`src/rtl/button_debounce_pkg.sv`:
```
// Shared types and default constants for the push-button debouncer and its helpers.
package button_debounce_pkg;

  localparam int unsigned DEF_DEBOUNCE_CYCLES   = 120_000;     // 10 ms at 12 MHz
  localparam int unsigned DEF_LONG_PRESS_CYCLES = 12_000_000;  // 1 s at 12 MHz
  localparam int unsigned COUNT_W               = 8;

  typedef enum logic [1:0] {
    ST_RELEASED   = 2'd0,
    ST_DB_PRESS   = 2'd1,
    ST_PRESSED    = 2'd2,
    ST_DB_RELEASE = 2'd3
  } btn_state_e;

endpackage

```
`src/rtl/sync_2ff.sv`:
```
// Two-flop synchroniser for a single asynchronous board input.
module sync_2ff #(
  parameter logic RESET_VAL = 1'b0
) (
  input  logic clk,
  input  logic rst,
  input  logic d,
  output logic q
);

  logic meta;

  always_ff @(posedge clk or posedge rst) begin
    if (rst) begin
      meta <= RESET_VAL;
      q    <= RESET_VAL;
    end else begin
      meta <= d;
      q    <= meta;
    end
  end

endmodule

```
`src/rtl/button_debounce.sv`:
```
// Debounces one raw push-button: clean level, press/release/long-press strobes
// and a wrapping count of accepted presses.
module button_debounce
  import button_debounce_pkg::*;
#(
  parameter int unsigned DEBOUNCE_CYCLES   = DEF_DEBOUNCE_CYCLES,
  parameter int unsigned LONG_PRESS_CYCLES = DEF_LONG_PRESS_CYCLES,
  parameter bit          ACTIVE_LOW        = 1'b0
) (
  input  logic               clk,
  input  logic               rst,
  input  logic               btn_in,
  output logic               btn_level,
  output logic               press_pulse,
  output logic               release_pulse,
  output logic               long_press,
  output logic [COUNT_W-1:0] press_count
);

  localparam int unsigned DB_W   = $clog2(DEBOUNCE_CYCLES + 1);
  localparam int unsigned HOLD_W = $clog2(LONG_PRESS_CYCLES + 1);

  localparam logic [DB_W-1:0]   DB_LAST   = DB_W'(DEBOUNCE_CYCLES - 1);
  localparam logic [HOLD_W-1:0] HOLD_LAST = HOLD_W'(LONG_PRESS_CYCLES - 1);
  localparam logic [HOLD_W-1:0] HOLD_SAT  = HOLD_W'(LONG_PRESS_CYCLES);

  logic btn_pol;
  logic btn_s;

  // Polarity is normalised before synchronising so the sync reset value means "not pressed".
  assign btn_pol = ACTIVE_LOW ? ~btn_in : btn_in;

  sync_2ff #(
    .RESET_VAL(1'b0)
  ) u_sync (
    .clk (clk),
    .rst (rst),
    .d   (btn_pol),
    .q   (btn_s)
  );

  btn_state_e          state, state_nxt;
  logic [DB_W-1:0]     db_cnt, db_nxt;
  logic [HOLD_W-1:0]   hold_cnt, hold_nxt, hold_inc;
  logic [COUNT_W-1:0]  count_nxt;
  logic                level_nxt, press_nxt, release_nxt, long_nxt;

  // Saturating at LONG_PRESS_CYCLES keeps long_press from re-firing within one press.
  assign hold_inc = (hold_cnt == HOLD_SAT) ? hold_cnt : hold_cnt + HOLD_W'(1);

  always_ff @(posedge clk or posedge rst) begin
    if (rst) begin
      state         <= ST_RELEASED;
      db_cnt        <= '0;
      hold_cnt      <= '0;
      press_count   <= '0;
      btn_level     <= 1'b0;
      press_pulse   <= 1'b0;
      release_pulse <= 1'b0;
      long_press    <= 1'b0;
    end else begin
      state         <= state_nxt;
      db_cnt        <= db_nxt;
      hold_cnt      <= hold_nxt;
      press_count   <= count_nxt;
      btn_level     <= level_nxt;
      press_pulse   <= press_nxt;
      release_pulse <= release_nxt;
      long_press    <= long_nxt;
    end
  end

  always_comb begin
    state_nxt   = state;
    db_nxt      = db_cnt;
    hold_nxt    = hold_cnt;
    count_nxt   = press_count;
    level_nxt   = btn_level;
    press_nxt   = 1'b0;
    release_nxt = 1'b0;
    long_nxt    = 1'b0;

    case (state)
      ST_RELEASED: begin
        if (btn_s) begin
          state_nxt = ST_DB_PRESS;
          db_nxt    = '0;
        end
      end
      ST_DB_PRESS: begin
        if (!btn_s) begin
          state_nxt = ST_RELEASED;
        end else if (db_cnt == DB_LAST) begin
          state_nxt = ST_PRESSED;
          level_nxt = 1'b1;
          press_nxt = 1'b1;
          count_nxt = press_count + COUNT_W'(1);
          hold_nxt  = '0;
        end else begin
          db_nxt = db_cnt + DB_W'(1);
        end
      end
      ST_PRESSED: begin
        if (!btn_s) begin
          state_nxt = ST_DB_RELEASE;
          db_nxt    = '0;
        end else begin
          hold_nxt = hold_inc;
          long_nxt = (hold_inc == HOLD_LAST);
        end
      end
      ST_DB_RELEASE: begin
        // Hold time keeps running so a release bounce does not restart the long-press timer.
        hold_nxt = hold_inc;
        if (btn_s) begin
          state_nxt = ST_PRESSED;
        end else if (db_cnt == DB_LAST) begin
          state_nxt   = ST_RELEASED;
          level_nxt   = 1'b0;
          release_nxt = 1'b1;
        end else begin
          db_nxt = db_cnt + DB_W'(1);
        end
      end
      default: state_nxt = ST_RELEASED;
    endcase
  end

endmodule
```
`config.mk`:
```
export PLATFORM = asap7
export DESIGN_NAME = button_debounce
export DESIGN_NICKNAME = d
export VERILOG_FILES = /design/src/rtl/button_debounce_pkg.sv /design/src/rtl/sync_2ff.sv /design/src/rtl/button_debounce.sv
export SDC_FILE = /design/constraint.sdc
export NUM_CORES = 1
export LEC_CHECK = 0
export BUFFER_PORTS_ARGS = -buffer_cell BUFx4_ASAP7_75t_R
export CAP_MARGIN = 10
export CORE_ASPECT_RATIO = 1.75
export CORE_UTILIZATION = 65
export CORNER = BC
export CTS_CLUSTER_SIZE = 24
export DETAILED_ROUTE_END_ITERATION = 6
export PLACE_DENSITY_LB_ADDON = 0.1
export SLEW_MARGIN = 10
export SYNTH_ARGS = -nofsm -noshare
export SYNTH_HDL_FRONTEND = slang
export SYNTH_SLANG_ARGS = --single-unit
```
`constraint.sdc`:
```
# times in ps, capacitances in fF
create_clock -name clk -period 625 [get_ports clk]
set_input_delay 31.25 -clock clk [delete_from_list [all_inputs] [get_ports clk]]
set_output_delay 31.25 -clock clk [all_outputs]
set_load 2 [all_outputs]
```
# After elaboration in Yosys (flattened, before gate mapping)

Cells that the tools add are included.
Widths: inputs -> output; s select.

Register bits: 57
Bits in latches: 0
Memory bits (writable): 0
Memory bits (read-only): 0
Bits of input ports: 3
Output and inout port bits: 12
Logic and storage cells: 66
Memories: 0

Add/sub/neg operators: 3
Multipliers: 0
Div/mod/pow operators: 0
$lt $le $gt $ge: 0
Equality and inequality tests: 15
Shifts and indexed selects: 0
Mux-type cells: 30
Bitwise operators: 0
Reduce and logical (&&, ||, !) cells: 8

Operator list:

| kind                  | count |
|---|---|
| $mux 24               | 4 |
| $mux 17               | 5 |
| $pmux 24 s3           | 1 |
| $pmux 17 s4           | 1 |
| $eq 24x24->1 const B  | 2 |
| $add 24x1->24 const B | 1 |
| $add 17x1->17 const B | 1 |
| $eq 17x17->1 const B  | 1 |
| $mux 2                | 6 |
| $reduce_and 4->1      | 3 |
| $mux 1                | 11 |
| $add 8x1->8 const B   | 1 |
| $ne 2x2->1 const B    | 4 |
| $pmux 2 s4            | 1 |
| $ne 2x1->1 const B    | 3 |
| $reduce_and 5->1      | 1 |
| $eq 2x2->1 const B    | 2 |
| $ne 3x2->1 const B    | 1 |
| $ne 3x3->1 const B    | 1 |
| $reduce_and 3->1      | 1 |
| $reduce_bool 3->1     | 1 |
| $eq 2x1->1 const B    | 1 |
| $logic_not 2->1       | 1 |
| $pmux 1 s2            | 1 |
| $reduce_bool 2->1     | 1 |

# Logic depth before layout (Yosys ltp)

Gate-level depths: netlist of the first run.

Word-level depth: 5
Gate-level depth with buffers: 9
Depth with buffers taken out: 6

# By module

From an unflattened synthesis of the first run, not the netlist that was laid out.

Cell total of the unflattened synthesis: 364
Area total of the unflattened synthesis: 49.601 um2

By module, submodules not included:

| module          | times used | cells each | area an instance (um2) | seq. area each (um2) |
|---|---|---|---|---|
| button_debounce | 1          | 358        | 48.581                 | 20.849 |
| sync_2ff        | 1          | 6          | 1.021                  | 0.758 |

# Worst setup path before layout of the first run

No wires, ideal clock.

Path type: register to register
Start point: reg db_cnt[0]
End point: reg press_count[7]
Setup time: 15.3 ps
Arrival: 229.9 ps
Required time: 609.7 ps
Slack: 379.8 ps
Stages on the path, launching flop included: 7
Buffers on the path: 1
Period minus slack after synthesis: 245.2 ps
Path through: DFFASRHQNx1 -> OR4x2 -> OR5x1 -> BUFx3 -> OR5x1 -> OR4x1 -> XNOR2x1

Longest elaborated chain between the ends: 2

RTL lines:

| item                              | line                  | text |
|---|---|---|
| start, declared                   | button_debounce.sv:43 | `logic [DB_W-1:0] db_cnt, db_nxt;` |
| start signal, assigned            | button_debounce.sv:63 | `db_cnt <= db_nxt;` |
| $eq 17x17->1                      | button_debounce.sv:93 | `end else if (db_cnt == DB_LAST) begin` |
| $reduce_and 3->1 (no source line) | --                    |  |
| end signal, assigned              | button_debounce.sv:65 | `press_count <= count_nxt;` |
| end, declared                     | button_debounce.sv:17 | `output logic [COUNT_W-1:0] press_count` |

Every way passes these cells.
A chain may end at the register's enable or synchronous reset.

# Worst setup path after layout of the first run

Start point: reg db_cnt[0]
End point: reg db_cnt[14]

Longest elaborated chain between the ends: 4
Elaborated cells on any way between the ends: 6
Classes of those cells: add/sub: 1; eq/ne: 1; mux: 4

RTL lines:

| item                                          | line                                          | text |
|---|---|---|
| $add 17x1->17 or $eq 17x17->1 (tied branches) | --                                            |  |
| $mux 17 *                                     | button_debounce.sv:93, button_debounce.sv:117 |  |
| $mux 17 (on tied branches)                    | button_debounce.sv:115, button_debounce.sv:91 |  |
| $pmux 17 s4 *                                 | button_debounce.sv:83                         | `case (state)` |

Mark *: on every way between the ends. The rest lies on a longest branch, timed or not. The select of a mux whose other input is x is not followed.

==> reports/qor.csv, run 1 <==
stage,metric,value,unit
timing,fin_skew,2.65,ps
timing,slew_violations,0,
yosys,yosys.area.top_type,DFFASRHQNx1,
global_routing,use_m4,0.0246,
worst_setup_path,worstPathMaxFanout,24,
global_routing,grt_pass1_wl,1.47,mm
die,start_util,0.674,
timing,setup-violations-final,0,
cells_and_area,num-fill-cells,372,
status,status,"complete, no violations",
cells_and_area,antenna_cells,0,
worst_setup_path,cpMaxStageDelayCell,OAI21x1,
timing,slew_headroom,0.547,
timing,setup_tns,0,ps
yosys,synth.distinct_cells,31,
yosys,netlist_area,48.4,sq um
worst_setup_path,cpPeakStageDelay,73,ps
worst_setup_path,start_kind,flip-flop,
cells_and_area,nNetsFinal,415,
yosys,ys_ff_latch,57,
routing,postRouteAntennaNets,0,
clock_network,clk_latency,45,ps
die,die_h,13.4,microns
worst_setup_path,cp_data_required_time,656,ps
yosys,postSynthAreaPerCell,0.139,sq um
global_routing,grt_pass1_vias,3264,
job,drv_cap,0,
cells_and_area,final_core_util,0.768,
clock_network,cts_buffer_depth,2,
clock_network,numCtsBuffers,9,
global_routing,grtUsagem2,0.194,
yosys,async_reset_ff_frac,1.00,
yosys,synthCells,349,
die,rows,41,
timing,layout_setup_ws,309,ps
global_routing,grt_start_max_net_pins,58,
yosys,yosysMostFrequentCell,DFFASRHQNx1,
yosys,synth_top_area_frac,0.447,
worst_setup_path,worst_setup_path_end_kind,flip-flop,
placement,post-place-ws,313,ps
pwr,ir_drop,0.00176,V
clock_network,clockRootBuffer,BUFx4,
global_routing,overflow,0,
clock_network,path_clk_slew,14,ps
routing,wl,888,microns
timing,worstMarginPinSlew,145,ps
routing,drc,0,
placement,port_buffers,14,
die,coreArea,71.7,sq um
timing,fin_crit_sh,0.505,
routing,firstDrtPassIters,4,
placement,dpl.hpwl,638,microns
routing,via_per_inst,7.02,
clock_network,htree_levels,3,
timing,min_period,316,ps
die,io_pins,15,
pwr,cellLeakagePower,25.1,nW
global_routing,busiest_layer,M3,
worst_setup_path,critPathArrivalTime,347,ps
die,die_x,8.52,microns
worst_setup_path,critical_path_class,flip-flop to flip-flop,
timing,max_freq,3170,MHz
pwr,p_per_area,4060,nW/um^2
clock_network,cts_tree,done,
clock_network,cts_setup_buffers,0,
routing,vias,3494,
yosys,ys_seq_area_frac,0.447,
clock_network,cts.sinks,57,
routing,wl_per_cell,1.78,microns
routing,drt_iter0_drc,36,
placement,place.gp.congestion,0.548,
yosys,ys.flop_type,DFFASRHQNx1,
yosys,netlist_top_cells_count,"DFFASRHQNx1, INVx1, OR3x1",
min_path,min_path_type,input pin to flip-flop,
worst_setup_path,crit_chain,OR4x2 -> OR5x1 -> OAI21x1 -> INVx2 -> AO21x1 -> OAI21x1,
worst_setup_path,critPathMostFrequentCell,OAI21x1,
timing,rsz0062_at_grt,false,
global_routing,grt_use_m3,0.236,
yosys,synth_area_leaders,"DFFASRHQNx1, OR3x1, OAI21x1, OR4x1, AO21x1",
yosys,ys_warn_count,1,
cells_and_area,area_delta_synth_final,13.9,%
global_routing,grt_usage,0.102,
timing,hold_violations,0,
die,die_area,114,sq um
cells_and_area,layout-drive-gt1-share,0.180,
==> cell usage in the layout, fill, tap and decap left out, drive strengths merged, types with 5 or more instances in the layout <==
cell	count
DFFASRHQN	57
OA21	11
NOR2	12
TIEHI	57
OR4	24
INV	48
OAI21	24
AND2	10
OR5	9
OR2	6
BUF	31
AO21	26
AND4	11
OA211	5
AND3	10
NAND2	11
XNOR2	8
OR3	34
AOI21	6
==> kinds of logic after synthesis <==
| kind of cell | after synthesis | synth area share |
|---|---|---|
| AO/OA/AOI/OAI | 80 | 0.178 |
| XOR/XNOR | 10 | 0.0338 |
| buffers and inverters | 68 | 0.0775 |
| flip-flops | 57 | 0.447 |
| other | 1 | 0.000904 |
| AND/OR/NAND/NOR | 133 | 0.263 |
==> path summary, 6_finish.rpt <==
check,from,end,slack (ps),cells past startpoint
setup / recovery,db_cnt[0]$_DFFE_PP0P_,db_cnt[14]$_DFFE_PP0P_,309,6
hold / removal,btn_in,u_sync.meta$_DFF_PP0_,13,3
setup reg to reg,db_cnt[0]$_DFFE_PP0P_,db_cnt[14]$_DFFE_PP0P_,309,6
hold reg to reg,u_sync.meta$_DFF_PP0_,u_sync.q$_DFF_PP0_,33,1
max in group asynchronous,rst,db_cnt[8]$_DFFE_PP0P_,567,3
min in group asynchronous,rst,press_pulse$_DFF_PP0_,23,3
==> metrics by stage <==
| step | hold slack (ps) | cells | power, mW | area, sq um |
|---|---|---|---|---|
| 4_1_cts | 12.3 | 498 | 0.224 | 55.1 |
| 3_3_place_gp | 31.2 | 481 | 0.104 | 53.0 |
| 5_1_grt | 11.3 | 498 | 0.230 | 55.1 |
| 6_report | 13.5 | 498 | 0.224 | 55.1 |
| 3_5_place_dp | 32.4 | 481 | 0.104 | 53.0 |
| 2_1_floorplan | 21.3 | 405 | 0.102 | 50.8 |
==> cell type report <==
cell class | count | area (sq um) | area share
inverters | 47 | 2.07 | 0.0376
clock buffers | 14 | 1.81 | 0.0328
multi-input cells | 223 | 23.0 | 0.417
clock inverters | 1 | 0.0729 | 0.00132
flip-flops and latches | 57 | 21.6 | 0.392
repair buffers | 17 | 1.66 | 0.0302
tie cells | 57 | 2.49 | 0.0453
well taps | 82 | 2.39 | 0.0434
==> power by group <==
group / total, mW / internal [mW] / switching (mW)
combinational: 0.0166 / 0.00571 / 0.0109
sequential: 0.0858 / 0.0818 / 0.00398
clock: 0.121 / 0.0727 / 0.0487
total: 0.224 / 0.160 / 0.0636
==> what timing repair did <==
action                                 in CTS  in global routing
resized for setup                           0                  0
hold buffers                                2                  0
endpoints found under the hold margin       1                  0
==> state kept, by name, summed over array words and instances (netlist names) <==
signal,count
hold_cnt,24
db_cnt,17
press_count,8
state,2
btn_level,1
long_press,1
press_pulse,1
release_pulse,1
u_sync.meta,1
u_sync.q,1
==> metal layers <==
| layer | vias to the layer above | part of all wire | routed length, microns |
|---|---|---|---|
| M1 | 1294 | - | - |
| M2 | 1963 | 0.30 | 270 |
| M3 | 210 | 0.59 | 528 |
| M4 | 27 | 0.072 | 64 |
| M5 | 0 | 0.028 | 25 |
| M6 | 0 | 0 | 0 |
| M7 | - | 0 | 0 |
==> worst max-delay path, delay by kind of cell (launching register included) <==
family	cells	cell delay, ps
AOI/OAI and AO/OA	3	111
and+or+nand+nor	2	96
DFF	1	58
buffers and inverters	1	31
No activity file was read; power rests on OpenSTA's default activity.
==> run 2: changes to the inputs <==
Settings changed: CORE_UTILIZATION 65 to 56.
Clock period 625 ps to 280 ps, I/O delays scaled along.
==> run 2 against run 1 <==
Effect of this change:
- cell count up 4.8%
- flip-flop and latch count unchanged
- die area up 13%
- count of clock-buffer cells in the layout unchanged
- combinational power rose to 2.7 times the previous value
- cell area up 3.0%
- maximum frequency up 23%
- global-route usage down 1.0 points
- non-clock buffer count up 16
- utilization down 9.7 points
- hold slack worse by 9.5 ps
- critical path type unchanged
- highest routed layer unchanged
==> reports/qor.csv, run 2 (same netlist as run 1, synthesis figures left out) <==
stage,metric,value,unit,change
timing,hold_violations,0,,unchanged
pwr,ir_drop,0.00283,V,+61%
global_routing,grt_start_max_net_pins,37,,-36%
timing,worst_hold_slack,4.01,ps,-9.46 ps
clock_network,path_clk_slew,14,ps,about the same
timing,layout_setup_ws,22.4,ps,-287 ps
pwr,p_int,0.361,mW,+130%
routing,via_per_inst,6.79,,-3.2%
global_routing,grt_pass1_wl,1.49,mm,+0.95%
global_routing,overflow,0,,unchanged
job,drv_cap,0,,unchanged
pwr,cellLeakagePower,27.1,nW,+7.9%
die,die_x,9.02,microns,+5.9%
pwr,p_per_area,8920,nW/um^2,+120%
worst_setup_path,critPathMostFrequentCell,OR5x1,,
routing,wl,906,microns,+2.0%
die,rows,45,,+9.8%
timing,min_period,258,ps,-58.3 ps
pwr,p_total,0.506,mW,+130%
cells_and_area,num-fill-cells,460,,+24%
clock_network,htree_levels,3,,unchanged
clock_network,clk_latency,45,ps,about the same
cells_and_area,layout-drive-gt1-share,0.211,,+0.0304
worst_setup_path,cpMaxStageDelayCell,OR5x1,,
timing,fin_crit_sh,0.920,,+0.415
pwr,clockPowerShare,0.540,,-0.002
cells_and_area,top_register,hold_cnt,,
timing,max_freq,3880,MHz,+23%
worst_setup_path,critPathArrivalTime,289,ps,-58 ps
cells_and_area,antenna_cells,0,,unchanged
timing,slew_violations,0,,unchanged
clock_network,clockRootBuffer,BUFx4,,
placement,place.gp.congestion,0.572,,+4.4%
die,die_area,129,sq um,+13%
pwr,pwr-share-seq,0.373,,-0.010
clock_network,numCtsBuffers,9,,unchanged
timing,slew_headroom,0.575,,+0.0274
worst_setup_path,critical_path_class,flip-flop to flip-flop,,
pwr,power.combinational.fraction,0.088,,+0.014
die,die_h,14.3,microns,+6.6%
worst_setup_path,worstPathMaxFanout,7,,-71%
global_routing,grt_pass1_vias,3280,,+0.49%
routing,vias,3544,,+1.4%
clock_network,cts_resized,0,,unchanged
die,start_util,0.571,,-0.103
worst_setup_path,crit_chain,OR4x2 -> OR5x1 -> OR5x1 -> OR4x1 -> XNOR2x1,,
cells_and_area,largest_reg_flops,24,,unchanged
cells_and_area,nNetsFinal,431,,+3.9%
die,io_pins,15,,unchanged
routing,drt_iter0_drc,62,,+72%
worst_setup_path,reg2reg_from,db_cnt[1]$_DFFE_PP0P_,,
worst_setup_path,cpLargestDelayFamily,simple AND/OR/NAND/NOR gates,,
placement,port_buffers,14,,unchanged
worst_setup_path,worst_setup_path_end_kind,flip-flop,,
timing,setup-violations-final,0,,unchanged
status,status,"complete, no violations",,
cells_and_area,final_cell_mix,"DFFASRHQNx1, TIEHIx1, INVx1, OR3x1, AO21x1",,
cells_and_area,area_delta_synth_final,17.3,%,
placement,dp.cells,504,,+4.8%
routing,postRouteAntennaNets,0,,unchanged
timing,rsz0062_at_grt,false,,
timing,setup_tns,0,ps,unchanged
worst_setup_path,crit_cells,5,,-1
worst_setup_path,cpPeakStageDelay,53,ps,-19 ps
min_path,min_path_type,input pin to async pin,,
routing,firstDrtPassIters,5,,+1
pwr,swShare,0.287,,+0.00304
worst_setup_path,start_kind,flip-flop,,
global_routing,grt_usage,0.0914,,-0.0105
timing,worstMarginPinSlew,136,ps,-8.77 ps
die,coreArea,84.6,sq um,+18%
worst_setup_path,path_buf_inv,0,,-1
routing,drc,0,,unchanged
routing,wl_per_cell,1.74,microns,-2.7%
worst_setup_path,worstRegToRegCells,5,,-1
placement,dpl.hpwl,682,microns,+7.0%
clock_network,cts_tree,done,,
cells_and_area,fin_cells,522,,+4.8%
pwr,netSwitchingPower,0.145,mW,+130%
worst_setup_path,worstSetupStartpoint,db_cnt[1]$_DFFE_PP0P_,,
clock_network,cts.sinks,57,,unchanged
timing,fin_skew,2.46,ps,-0.196 ps
worst_setup_path,cp_data_required_time,311,ps,-345 ps
placement,post-place-ws,27.7,ps,-286 ps
cells_and_area,top_regs,"hold_cnt x24, db_cnt x17, press_count x8",,
clock_network,cts_buffer_depth,2,,unchanged
run 2: routing by layer:
layer | wire, microns | vias to the layer above | track usage
M4 | 62 | 35 | 0.0224
M5 | 33 | 0 | 0.0376
M6 | 0 | 0 | 0
M1 | - | 1328 | -
M2 | 273 | 1970 | 0.169
M7 | 0 | - | 0
M3 | 536 | 211 | 0.211
run 2: repair_timing:
item / 4_1_cts / 5_1_grt
setup endpoints to repair: 0 / 0
hold buffers: 3 / 0
endpoints found under the hold margin: 1 / 0
setup buffers: 0 / 0
run 2: worst paths after layout:
path | endpoint | slack (ps)
setup / recovery | press_count[7]$_DFFE_PP0P_ | 22
hold / removal | press_pulse$_DFF_PP0_ | 4
setup reg to reg | press_count[7]$_DFFE_PP0P_ | 22
hold reg to reg | u_sync.q$_DFF_PP0_ | 32
max in group asynchronous | db_cnt[14]$_DFFE_PP0P_ | 204
min in group clk | u_sync.meta$_DFF_PP0_ | 8
run 2: cell type report:
| class | count | area [sq um] | area share |
|---|---|---|---|
| Tap cell | 90 | 2.62 | 0.0462 |
| Sequential cell | 57 | 21.6 | 0.381 |
| Timing Repair Buffer | 33 | 3.11 | 0.0547 |
| Inverter | 47 | 2.07 | 0.0365 |
| Clock inverter | 1 | 0.0729 | 0.00128 |
| Multi-Input combinational cell | 223 | 23.0 | 0.405 |
| Tie cell | 57 | 2.49 | 0.0439 |
| Clock buffer | 14 | 1.81 | 0.0319 |
run 2: through the flow:
stage | utilization | cell area [sq um]
after CTS | 0.670 | 56.7
final | 0.670 | 56.7
after global placement | 0.646 | 54.6
after detailed placement | 0.646 | 54.6
after floorplan | - | 50.8
after global routing | 0.670 | 56.7
run 2: power groups by stage:
| stage | Clock (mW) | Sequential, mW | Combinational [mW] |
|---|---|---|---|
| after global routing | 0.284 | 0.189 | 0.0467 |
| after floorplan | 0 | 0.195 | 0.0335 |
| after detailed placement | 0 | 0.193 | 0.0430 |
| after CTS | 0.274 | 0.189 | 0.0439 |
| after global placement | 0 | 0.193 | 0.0424 |
| final | 0.273 | 0.189 | 0.0443 |
run 2: worst reg2reg max path, delay by kind of cell, from the launching register on:
family	cells	stage delay, ps
and+or+nand+nor	4	182
xor gates and xnor gates	1	10
DFF	1	52
==> run 3: changes to the inputs <==
Settings changed: ABC_AREA set to 1, CAP_MARGIN 10 to 20.
==> run 3 against run 2 <==
Effect of this change:
- setup slack improved by 7.4 ps
- critical endpoint is now db_cnt[12]$_DFFE_PP0P_
- critical path type unchanged
- register-to-register slack improved by 7 ps
- total power down 4.1%
- largest cell class unchanged
- utilization fell by 2.3 points
- hold slack better by 3.6 ps
- via count about the same
- largest power group unchanged
==> reports/qor.csv, run 3 <==
stage,metric,value,unit,change
global_routing,grt_usage,0.0811,,-0.0103
routing,wl,941,microns,+3.9%
timing,hold_violations,0,,unchanged
die,coreArea,101,sq um,+20%
min_path,min_path_type,input pin to flip-flop,,
timing,fin_skew,2.68,ps,+0.221 ps
status,status,"complete, no violations",,
routing,via_per_inst,5.83,,-14%
clock_network,clk_latency,45,ps,about the same
timing,slew_violations,0,,unchanged
worst_setup_path,cpPeakStageDelay,57,ps,+4 ps
timing,fin_crit_sh,0.894,,-0.0263
yosys,yosysMostFrequentCell,NOR2x1,,
yosys,postSynthAreaPerCell,0.134,sq um,-3.1%
yosys,synth.distinct_cells,33,,+6.5%
cells_and_area,nNetsFinal,509,,+18%
die,die_h,15.5,microns,+8.2%
die,die_area,150,sq um,+16%
pwr,cellLeakagePower,32.6,nW,+20%
timing,rsz0062_at_grt,false,,
cells_and_area,top_regs,"hold_cnt x24, db_cnt x17, press_count x8",,
yosys,ys_warn_count,1,,unchanged
timing,slew_headroom,0.588,,+0.0131
clock_network,cts_tree,done,,
worst_setup_path,cpMaxStageDelayCell,DFFASRHQNx1,,
placement,dpl.hpwl,727,microns,+6.5%
timing,min_period,250,ps,-7.37 ps
routing,drc,0,,unchanged
clock_network,cts_setup_buffers,0,,unchanged
yosys,synth_area_leaders,"DFFASRHQNx1, NOR2x1, NAND2x1, XOR2x2, OAI21x1",,
worst_setup_path,critPathArrivalTime,281,ps,-8 ps
placement,port_buffers,14,,unchanged
yosys,ys_seq_area_frac,0.372,,-0.0743
worst_setup_path,cp_data_required_time,311,ps,about the same
placement,place.gp.congestion,0.571,,-0.19%
routing,drt_iter0_drc,34,,-45%
clock_network,clockRootBuffer,BUFx4,,
yosys,yosys.area.top_type,DFFASRHQNx1,,
cells_and_area,layout-drive-gt1-share,0.212,,+0.00112
worst_setup_path,worstPathMaxFanout,15,,+8
routing,vias,3542,,-0.056%
routing,firstDrtPassIters,3,,-2
worst_setup_path,worst_setup_path_end_kind,flip-flop,,
pwr,ir_drop,0.00251,V,-11%
die,die_x,9.69,microns,+7.4%
yosys,synth_top_area_frac,0.372,,-0.0743
clock_network,htree_levels,3,,unchanged
yosys,async_reset_ff_frac,1.00,,unchanged
clock_network,path_clk_slew,15,ps,about the same
die,io_pins,15,,unchanged
yosys,netlist_top_cells_count,"NOR2x1, DFFASRHQNx1, INVx1",,
timing,worstMarginPinSlew,132,ps,-4.20 ps
timing,setup_tns,0,ps,unchanged
worst_setup_path,critPathMostFrequentCell,NOR2x2,,
global_routing,grt_pass1_vias,3478,,+6.0%
placement,placed_cell_area,63.6,sq um,+16%
yosys,ys_ff_latch,57,,unchanged
cells_and_area,antenna_cells,0,,unchanged
pwr,p_per_area,7390,nW/um^2,-17%
clock_network,numCtsBuffers,9,,unchanged
cells_and_area,area_delta_synth_final,13.3,%,
timing,worst_hold_slack,7.56,ps,+3.55 ps
cells_and_area,largest_reg_flops,24,,unchanged
yosys,netlist_area,58.0,sq um,+20%
clock_network,cts_buffer_depth,2,,unchanged
worst_setup_path,path_buf_inv,1,,+1
worst_setup_path,critical_path_class,flip-flop to flip-flop,,
worst_setup_path,ff2ff_setup_slack,30,ps,+7 ps
timing,max_freq,4000,MHz,+2.9%
cells_and_area,final_core_util,0.648,,-0.0227
cells_and_area,final_cell_mix,"NOR2x1, DFFASRHQNx1, TIEHIx1, INVx1, NAND2x1",,
routing,postRouteAntennaNets,0,,unchanged
worst_setup_path,cpLargestDelayFamily,simple AND/OR/NAND/NOR gates,,
cells_and_area,final_common_cell,NOR2x1,,
die,start_util,0.572,,about the same
clock_network,cts_resized,0,,unchanged
yosys,ys.flop_type,DFFASRHQNx1,,
yosys,synthCells,432,,+24%
cells_and_area,final_area,65.7,sq um,+16%
cells_and_area,top_register,hold_cnt,,
pwr,p_total,0.486,mW,-4.1%
global_routing,overflow,0,,unchanged
global_routing,grt_pass1_wl,1.57,mm,+5.7%
worst_setup_path,crit_chain,NOR2x2 -> AND3x4 -> NAND2x2 -> NOR2x2 -> AND3x4 -> NOR2x2 -> INVx2 -> NAND2x1 -> OAI21x1,,
routing,wl_per_cell,1.55,microns,-11%
worst_setup_path,start_kind,flip-flop,,
job,drv_cap,0,,unchanged
die,rows,49,,+8.9%
clock_network,cts.sinks,57,,unchanged
global_routing,grt_start_max_net_pins,58,,+57%
clock_network,cts_hold_buffers,3,,unchanged
timing,setup-violations-final,0,,unchanged
-- run 3: logic make-up after synthesis --
group,synth area share
other,0.000754
DFF,0.372
and+or+nand+nor,0.323
AOI/OAI and AO/OA,0.148
buffers and inverters,0.0792
xor gates and xnor gates,0.0774
-- run 3: worst paths after layout --
check | start | to | depth (start not counted)
hold reg to reg | u_sync.meta$_DFF_PP0_ | u_sync.q$_DFF_PP0_ | 1
max in group asynchronous | rst | db_cnt[4]$_DFFE_PP0P_ | 3
setup reg to reg | db_cnt[1]$_DFFE_PP0P_ | db_cnt[12]$_DFFE_PP0P_ | 9
hold / removal | btn_in | u_sync.meta$_DFF_PP0_ | 4
min in group asynchronous | rst | hold_cnt[19]$_DFFE_PP0P_ | 3
setup / recovery | db_cnt[1]$_DFFE_PP0P_ | db_cnt[12]$_DFFE_PP0P_ | 9
-- run 3: layout make-up --
| class | count | area (sq um) |
|---|---|---|
| clock buffer | 14 | 1.81 |
| clock inverter | 1 | 0.0729 |
| fill | 570 | 35.7 |
| inverter | 58 | 2.61 |
| multi-input combinational | 297 | 31.8 |
| sequential | 57 | 21.6 |
| tap | 98 | 2.86 |
| tie | 57 | 2.49 |
| timing repair buffer | 26 | 2.49 |
-- run 3: through the flow --
step | instances | worst slack (ps)
floorplan | 488 | 57.1
global placement | 590 | 37.2
detailed placement | 590 | 33.1
CTS | 608 | 30.0
global route | 608 | 21.4
finish | 608 | 29.7
-- run 3: worst register-to-register path, delay by kind of cell, from the launching register on --
| family | cells | stage delay, ps |
|---|---|---|
| buffers and inverters | 1 | 35 |
| AOI/OAI and AO/OA | 1 | 7 |
| and+or+nand+nor | 7 | 136 |
| DFF | 1 | 57 |
-- run 3: power by group --
group          leakage (nW)  switching, mW  internal, mW  total (mW)
combinational          25.3         0.0250       0.00877      0.0338
clock                  1.54          0.112         0.162       0.274
sequential             5.73        0.00389         0.174       0.178
-- run 3: metal layers --
layer	global-route usage	up-vias	wire length, microns
M2	0.137	1969	290
M6	0	0	0
M5	0.0288	0	24
M3	0.205	102	586
M1	-	1445	-
M4	0.0162	26	40
M7	0	-	0
